## src/rtl/rx_control.sv

```systemverilog
// rx_control: receive-side frame buffer between the MAC receiver and the bridge core.
// Buffers one whole frame, rejects runt/oversize/errored frames and replays good
// frames over a valid/ready byte handshake with a last-byte marker and length.
// Optional feature macro: RX_STATS_EN adds good_cnt_o / drop_cnt_o frame counters.
module rx_control #(
  parameter int MIN_LEN = 64,
  parameter int MAX_LEN = 256,
  parameter int ADDR_W  = 8
) (
  input  logic        clk,
  input  logic        rst,
  input  logic [7:0]  rx_mac_data,
  input  logic        rx_mac_valid,
  input  logic        rx_mac_last,
  input  logic        rx_mac_err,
  output logic [7:0]  rx_data_o,
  output logic        rx_data_valid_o,
  output logic        rx_last_o,
  input  logic        rx_ready_i,
  output logic [15:0] frm_len_o,
`ifdef RX_STATS_EN
  output logic [15:0] good_cnt_o,
  output logic [15:0] drop_cnt_o,
`endif
  output logic        rx_busy_o
);

  typedef enum logic [1:0] {IDLE, RECV, DROP, DRAIN} state_t;

  localparam logic [15:0] MIN_LEN16 = 16'(MIN_LEN);
  localparam logic [15:0] MAX_LEN16 = 16'(MAX_LEN);

  state_t              state_q, state_d;
  logic [7:0]          mem [MAX_LEN];
  logic [15:0]         wcnt_q, wcnt_d;
  logic [15:0]         rptr_q;
  logic [15:0]         rptr_nxt;
  logic [15:0]         rx_len;
  logic                skip_q, skip_d;
  logic                mem_we;
  logic [ADDR_W-1:0]   mem_waddr;
  logic                len_load;
  logic                good_evt;
  logic                drop_evt;

  // Length of the frame if the current MAC byte is its last one.
  assign rx_len   = wcnt_q + 16'd1;
  assign rptr_nxt = rptr_q + 16'd1;
  assign rx_busy_o = (state_q == DRAIN);

  // State register.
  always_ff @(posedge clk or posedge rst) begin
    // NOTE: sequential state uses <= so every flop samples pre-edge values; = is only for always_comb.
    if (rst) state_q <= IDLE;
    else     state_q <= state_d;
  end

  // Next-state logic, buffer write strobes and frame accept/drop decisions.
  always_comb begin
    // NOTE: every signal gets a default here so no branch leaves it unassigned (no inferred latch).
    state_d   = state_q;
    wcnt_d    = wcnt_q;
    skip_d    = skip_q;
    mem_we    = 1'b0;
    mem_waddr = '0;
    len_load  = 1'b0;
    good_evt  = 1'b0;
    drop_evt  = 1'b0;
    case (state_q)
      IDLE: begin
        if (rx_mac_valid) begin
          if (skip_q) begin
            // Tail of a frame that started while the buffer was busy.
            if (rx_mac_last) begin
              skip_d   = 1'b0;
              drop_evt = 1'b1;
            end
          end else if (rx_mac_last) begin
            // One-byte frame: runt.
            drop_evt = 1'b1;
          end else begin
            mem_we    = 1'b1;
            mem_waddr = '0;
            wcnt_d    = 16'd1;
            state_d   = RECV;
          end
        end
      end
      RECV: begin
        if (rx_mac_valid) begin
          if (wcnt_q >= MAX_LEN16) begin
            // Buffer already full: oversize, nothing more is written.
            drop_evt = 1'b1;
            state_d  = rx_mac_last ? IDLE : DROP;
          end else begin
            mem_we    = 1'b1;
            mem_waddr = wcnt_q[ADDR_W-1:0];
            wcnt_d    = wcnt_q + 16'd1;
            if (rx_mac_last) begin
              if (rx_mac_err || (rx_len < MIN_LEN16)) begin
                drop_evt = 1'b1;
                state_d  = IDLE;
              end else begin
                len_load = 1'b1;
                good_evt = 1'b1;
                state_d  = DRAIN;
              end
            end
          end
        end
      end
      DROP: begin
        if (rx_mac_valid && rx_mac_last) state_d = IDLE;
      end
      DRAIN: begin
        if (rx_data_valid_o && rx_ready_i && rx_last_o) state_d = IDLE;
        // Any MAC byte while the buffer is occupied is an overrun of the new frame.
        if (rx_mac_valid) begin
          if (rx_mac_last) begin
            skip_d   = 1'b0;
            drop_evt = 1'b1;
          end else begin
            skip_d = 1'b1;
          end
        end
      end
      default: state_d = IDLE;
    endcase
  end

  // Frame buffer write port.
  always_ff @(posedge clk) begin
    // NOTE: the buffer has no reset; its contents are only read after being written by a frame.
    if (mem_we) mem[mem_waddr] <= rx_mac_data;
  end

  // Write counter, skip flag, length latch and replay output registers.
  always_ff @(posedge clk or posedge rst) begin
    if (rst) begin
      wcnt_q          <= '0;
      skip_q          <= 1'b0;
      rptr_q          <= '0;
      frm_len_o       <= '0;
      rx_data_o       <= 8'h00;
      rx_data_valid_o <= 1'b0;
      rx_last_o       <= 1'b0;
    end else begin
      wcnt_q <= wcnt_d;
      skip_q <= skip_d;
      if (len_load) begin
        frm_len_o <= rx_len;
        rptr_q    <= '0;
      end else if (state_q == DRAIN) begin
        if (!rx_data_valid_o) begin
          // First cycle in DRAIN: present byte 0.
          rx_data_valid_o <= 1'b1;
          rx_data_o       <= mem[rptr_q[ADDR_W-1:0]];
          rx_last_o       <= (rptr_q == frm_len_o - 16'd1);
        end else if (rx_ready_i) begin
          if (rx_last_o) begin
            rx_data_valid_o <= 1'b0;
            rx_last_o       <= 1'b0;
          end else begin
            rptr_q    <= rptr_nxt;
            rx_data_o <= mem[rptr_nxt[ADDR_W-1:0]];
            rx_last_o <= (rptr_nxt == frm_len_o - 16'd1);
          end
        end
      end
    end
  end

`ifdef RX_STATS_EN
  // Good and dropped frame counters, wrapping at 16 bits.
  always_ff @(posedge clk or posedge rst) begin
    if (rst) begin
      good_cnt_o <= '0;
      drop_cnt_o <= '0;
    end else begin
      if (good_evt) good_cnt_o <= good_cnt_o + 16'd1;
      if (drop_evt) drop_cnt_o <= drop_cnt_o + 16'd1;
    end
  end
`endif

endmodule

```

## config.mk

```make
export PLATFORM = asap7
export DESIGN_NAME = rx_control
export DESIGN_NICKNAME = d
export VERILOG_FILES = /design/src/rtl/rx_control.sv
export SDC_FILE = /design/constraint.sdc
export NUM_CORES = 2
export LEC_CHECK = 0
export BUFFER_PORTS_ARGS = -buffer_cell BUFx2_ASAP7_75t_R
export CAP_MARGIN = 5
export CORE_MARGIN = 2
export CORE_UTILIZATION = 50
export CORNER = WC
export DETAILED_ROUTE_END_ITERATION = 10
export HOLD_SLACK_MARGIN = 10.0
export PLACE_DENSITY = 0.68
export SYNTH_ARGS = -nofsm -noshare
export SYNTH_HDL_FRONTEND = slang
export SYNTH_SLANG_ARGS = --single-unit
export TNS_END_PERCENT = 5
```

## constraint.sdc

```tcl
# times in ps, capacitances in fF
create_clock -name clk -period 750 [get_ports clk]
set_input_delay 75 -clock clk [delete_from_list [all_inputs] [get_ports clk]]
set_output_delay 75 -clock clk [all_outputs]
set_load 5 [all_outputs]
```

Word-level counts from Yosys, hierarchy flattened
Memories as Yosys holds them, arrays and structs flattened.
Cells that the tools add are included.
{"block": "word_totals", "ff_bits": 61, "ramBits": 2048, "in_bits": 14, "output_inout_bits": 27, "n_memories": 1}
{"memory": "mem", "depth": 256, "width": 8, "read_ports": 2, "rd_clocked_by_memory_dff": 0, "write_ports": 1, "line_no": "34", "text": "logic [7:0] mem [MAX_LEN];"}
{"block": "classes", "add_sub_neg": 3, "magnitude_cmp": 2, "n_eq_ne": 17, "muxes": 51, "bitwise": 1, "reduce_logical": 17}
{"op": "16-bit 2-to-1 mux", "n": 10}
{"op": "8-bit 2-to-1 mux", "n": 6}
{"op": "16-bit by 1-bit adder with 16-bit output (second input constant)", "n": 2}
{"op": "16-bit == test", "n": 2}
{"op": "16-bit one-hot mux with 2 select lines", "n": 1}
{"op": "1-bit 2-to-1 mux", "n": 21}
{"op": "2-bit 2-to-1 mux", "n": 10}
{"op": "16-bit by 9-bit >= comparator with 1-bit output (second input constant)", "n": 1}
{"op": "16-bit by 7-bit less-than comparator with 1-bit output (second input constant)", "n": 1}
{"op": "2-bit != test (second input constant)", "n": 8}
{"op": "16-bit by 1-bit subtractor with 16-bit output (second input constant)", "n": 1}
{"op": "2-bit nonzero test", "n": 5}
{"op": "2-bit one-hot mux with 4 select lines", "n": 1}
{"op": "4-bit AND reduction", "n": 2}
{"op": "7-bit AND reduction", "n": 1}
{"op": "2-bit by 1-bit != test with 1-bit output (second input constant)", "n": 3}
{"op": "3-bit AND reduction", "n": 2}
{"op": "6-bit AND reduction", "n": 1}
{"op": "2-bit == test (second input constant)", "n": 2}
{"op": "1-bit one-hot mux with 2 select lines", "n": 2}
{"op": "1-bit logical AND", "n": 3}
{"op": "3-bit != test (second input constant)", "n": 1}
{"op": "2-bit by 1-bit == test with 1-bit output (second input constant)", "n": 1}
{"op": "2-bit logical NOT", "n": 1}
{"op": "other kinds (3)", "n": 3}

Logic depth before layout (Yosys ltp)
{"block": "depth", "word_depth": 10, "mapped_depth": 16, "ltp_nobuf": 9}

Worst setup path after synthesis
Ideal clock, no wire load.
{"block": "synth_timing", "path_type": "register to register", "from": "reg rptr_q[1]", "to": "reg rx_last_o", "setup_time_ps": 34.7, "arrival_ps": 661.7, "required_time_ps": 715.3, "slack_ps": 53.6, "stages_incl_launch_ff": 13, "period_less_slack_ps": 696.4, "cell_sequence": "DFFASRHQNx1 BUFx6f OR4x1 BUFx3 OR4x1 BUFx3 OR5x1 OR3x1 NOR2x1 XNOR2x2 XNOR2x1 AND4x1 OA31x2"}
{"block": "synth_between", "elab_chain_cells": 5, "elab_cells_between_ends": 6}
{"element": "start, declared", "line_no": "36", "text": "logic [15:0] rptr_q;"}
{"element": "start signal, assigned", "line_no": "164", "text": "rptr_q <= rptr_nxt;"}
{"element": "16-bit by 1-bit adder with 16-bit output", "line_no": "48", "text": "assign rptr_nxt = rptr_q + 16'd1;"}
{"element": "16-bit == test", "line_no": "166", "text": "rx_last_o <= (rptr_nxt == frm_len_o - 16'd1);"}
{"element": "1-bit 2-to-1 mux", "line_no": "160", "text": "if (rx_last_o) begin"}
{"element": "1-bit 2-to-1 mux", "line_no": "159", "text": "end else if (rx_ready_i) begin"}
{"element": "1-bit 2-to-1 mux *", "line_no": "154", "text": "if (!rx_data_valid_o) begin"}
{"element": "end signal, assigned", "line_no": "158", "text": "rx_last_o <= (rptr_q == frm_len_o - 16'd1);"}
{"element": "end signal, assigned", "line_no": "166"}
{"element": "end, declared", "line_no": "18", "text": "output logic rx_last_o,"}
Mark *: on every way between the ends. The rest lies on a longest branch, timed or not. The select of a mux whose other input is x is not followed.
A chain may end at the register's enable or synchronous reset.

Worst setup path after layout
{"block": "layout_timing", "from": "reg rptr_q[0]", "to": "reg rx_data_o[6]"}
{"block": "layout_between", "elab_chain_cells": 5}
{"element": "16-bit by 1-bit adder with 16-bit output", "line_no": "48"}
{"element": "memory read 256 x 8 bit *"}
{"element": "8-bit 2-to-1 mux", "line_no": "160"}
{"element": "8-bit 2-to-1 mux", "line_no": "159"}
{"element": "8-bit 2-to-1 mux *", "line_no": "154"}
{"element": "end signal, assigned", "line_no": "157", "text": "rx_data_o <= mem[rptr_q[ADDR_W-1:0]];"}
{"element": "end signal, assigned", "line_no": "165", "text": "rx_data_o <= mem[rptr_nxt[ADDR_W-1:0]];"}
{"element": "end, declared", "line_no": "16", "text": "output logic [7:0] rx_data_o,"}
Marked as above.

==> flow_summary.json <==
{
  "drv_slew": 0,
  "preCtsSetupSlack_ps": -33.26,
  "gp_congestion": 0.6819,
  "first_iter_violations": 4829,
  "floorplan.io_pins": 41,
  "rr_worst_depth": 12,
  "gr-total-overflow": 0,
  "clockBufferDepth": 4,
  "drv_cap": 0,
  "ys_types": 49,
  "cp.buffers_inverters": 4,
  "avgSynthCellArea_um2": 0.1220,
  "r2r-start": "rptr_q[0]",
  "tritoncts": "done",
  "insertedDiodeCount": 0,
  "grt.total_usage_pct": 18.15,
  "nFillCells": 16920,
  "synth-seq-cells": 2109,
  "via_per_inst": 9.849,
  "relSlewSlack_pct": 9.879,
  "worstSetupStartpoint": "rptr_q[0]",
  "synth.most_common_cell": "NAND2x1",
  "cts_sinks": 2109,
  "nets": 14430,
  "drc": 0,
  "cp_top_family": "compound AO/OA/AOI/OAI gates",
  "path_max_fanout": 42,
  "synthArstFlopShare_pct": 2.892,
  "die_x_um": 62.94,
  "crit_path_end_kind": "flop",
  "m3_length_um": 28810,
  "fin_crit_sh_pct": 104.8,
  "cts_buffers": 123,
  "ant_nets": 0,
  "layout-drive-gt1-share_pct": 33.29,
  "worst_skew_pair.late_latency_ps": 183,
  "synth_area_leaders": "DFFHQNx1, NAND2x1, OA21x2",
  "skew_ps": 21.10,
  "p_leak_nw": 25320,
  "core_area_um2": 3449,
  "critPathMaxStageDelay_ps": 117,
  "required_ps": 930,
  "arrival_ps": 966,
  "final_cell_count_no_fill": 15170,
  "endpoint": "rx_data_o[6]",
  "grt_pass1_vias": 124000,
  "cp_cell_sequence": "BUFx3, BUFx10, BUFx12f, BUFx10, OA211x2, OA21x2, OR3x1, OA21x2, OA222x2, OA221x2, OR4x1, OA211x2",
  "grt_max_degree": 71,
  "highest_layer": "M7",
  "hold_violations": 0,
  "run_status": "finished with violations",
  "clockRootBuffer": "BUFx16f",
  "initial_utilization_pct": 50.37,
  "synthCells": 14240,
  "syn_to_final_growth_pct": 7.363,
  "drt_wl_total_um": 63600,
  "drt-m2-wl_um": 18390,
  "cp-start-kind": "flop",
  "reg2reg_slack_ps": -36,
  "critical_path_class": "flop to flop",
  "htree_levels": 3,
  "setup_ws_ps": -36.04,
  "slowest_stage": "DFFASRHQNx1",
  "r2r_end": "rx_data_o[6]",
  "dp_hpwl_um": 44600,
  "power_density_nw_per_um2": 6563,
  "rsz0062_at_grt": "true",
  "fmax_ghz": 1.272,
  "violations": "negative setup slack",
  "setup_viol": 8,
  "yosys_warnings": 1,
  "die_y_um": 62.94,
  "dpl.cell_count": 14900,
  "wl_m4_um": 11940,
  "via_count": 149400,
  "synth_top_area_cell": "DFFHQNx1",
  "synth.top_cell.area_share_pct": 34.38,
  "vdd_ir_drop_max_mv": 5.053,
  "clkSlewWorstSetupHoldPaths_ps": 25,
  "dr.pass1.iters": 6,
  "seq_area_frac_synth_pct": 35.71,
  "hold_class": "input pin to flop",
  "synth_common_cells": "NAND2x1, DFFHQNx1, AO21x1",
  "ys_dominant_reg_cell": "DFFHQNx1",
  "tightest_slew_ps": 288.4,
  "wl_per_cell_um": 4.192,
  "io_buffers": 40,
  "cp_num_cells": 12,
  "num_rows": 217,
  "syn-cell-area_um2": 1737,
  "grt_first_pass_wirelength_um": 86110,
  "dieArea_um2": 3962,
  "period_needed_ps": 786.0
}
logic make-up after synthesis:
logic type             count (synthesis)  synth area share (%)
AO/OA/AOI/OAI                       5134                 32.34
XOR/XNOR                              55                0.5086
buffers and inverters               2529                 8.990
flip-flops                          2109                 35.71
other                                  1              0.002518
AND/OR/NAND/NOR                     4415                 22.45
cells in the final DEF, fill, tap and decap left out, types with 20 or more instances in the layout:
cell type    netlist  layout
AO22x1            25      25
BUFx5              0      49
INVx1           1044    1038
OAI21x1          138     138
OA222x2          115     115
BUFx10             0      20
OAI22x1           55      55
AND2x2           405     403
AO32x1           133     133
DFFHQNx1        2048    2048
AND3x1          1029    1029
OA33x2            25      25
TIEHIx1            1      61
AO221x1          254     254
BUFx3            102     198
AOI22x1           25      25
BUFx4f             4      28
NAND2x1         2124    2102
NAND2x2            1      23
AOI221x1          27      27
OR3x1            323     323
AOI21x1          198     198
XNOR2x2           44      44
NOR2x1           316     315
AOI211x1          54      54
BUFx24             0     124
BUFx6f             3     401
AO222x2           52      52
OA22x2            68      68
OA21x2          1452    1452
OA211x2          836     836
BUFx2           1373     802
OR4x1             79      77
INVx3              0      24
AO21x1          1638    1636
AND4x1            48      47
DFFASRHQNx1       61      61
OR2x2             48      48
worst register-to-register path: cells and delay by family (launching register included):
| family | cells | stage delay (ps) |
|---|---|---|
| AO/OA/AOI/OAI | 6 | 378 |
| flip-flops | 1 | 117 |
| buffers and inverters | 4 | 182 |
| AND/OR/NAND/NOR | 2 | 104 |
sequential cells by signal, indices dropped and copies added (netlist names):
register and cells:
frm_len_o 16, mem 2048, rptr_q 16, rx_data_o 8, rx_data_valid_o 1, rx_last_o 1, skip_q 1, state_q 2
wcnt_q 16
report_power, final:
group          switching [mW]  leakage (nW)  internal (mW)
clock network            1.01          1480           1.52
logic                    3.92         17600           3.01
registers              0.0538          6280           2.70
what timing repair did:
action / CTS / global route
hold buffers: 45 / 0
pin swaps: 1 / 4
gates cloned: 1 / 0
setup endpoints to repair: 10 / 118
endpoints found under the hold margin: 382 / 0
setup buffers: 1 / 0
routing by layer:
| layer | GRT usage [%] | up-vias |
|---|---|---|
| M7 | 0.3404 | - |
| M1 | - | 49930 |
| M6 | 0.4950 | 37 |
| M3 | 35.13 | 16280 |
| M4 | 8.393 | 2330 |
| M2 | 38.31 | 80610 |
| M5 | 6.898 | 225 |
how the worst min path moves through the flow:
stage	start	to	slack, ps	cells past startpoint
after floorplan	mem[171][3]	mem[171][3]	74	1
after global placement	mem[235][2]	mem[235][2]	76	1
after detailed placement	mem[171][6]	mem[171][6]	77	1
after CTS	rx_mac_data[3]	mem[26][3]	12	5
after global routing	rx_mac_data[3]	mem[27][3]	24	5
final	rx_mac_data[3]	mem[64][3]	31	5
stage by stage:
step           hold WS (ps)  total power [mW]  TNS [ps]  util, %  area, um2
2_1_floorplan         73.84             7.571         0        -       1740
3_3_place_gp          76.40             9.465    -63.77    51.84       1788
3_5_place_dp          77.47             9.479    -64.84    51.84       1788
4_1_cts               12.37             11.97    -4.201    54.03       1863
5_1_grt               24.25             12.31    -214.7    54.08       1865
6_report              31.37             12.24    -232.7    54.08       1865
final cells by class:
type | instances | area (um2) | share of cell area (%)
Clock buffer | 181 | 63.60 | 3.410
Clock inverter | 47 | 5.905 | 0.3166
Inverter | 1045 | 45.99 | 2.466
Multi-Input combinational cell | 9604 | 962.1 | 51.59
Sequential cell | 2109 | 620.3 | 33.26
Tap cell | 653 | 19.04 | 1.021
Tie cell | 61 | 2.668 | 0.1431
Timing Repair Buffer | 1470 | 145.4 | 7.796
(Power assumes the default switching activity.)
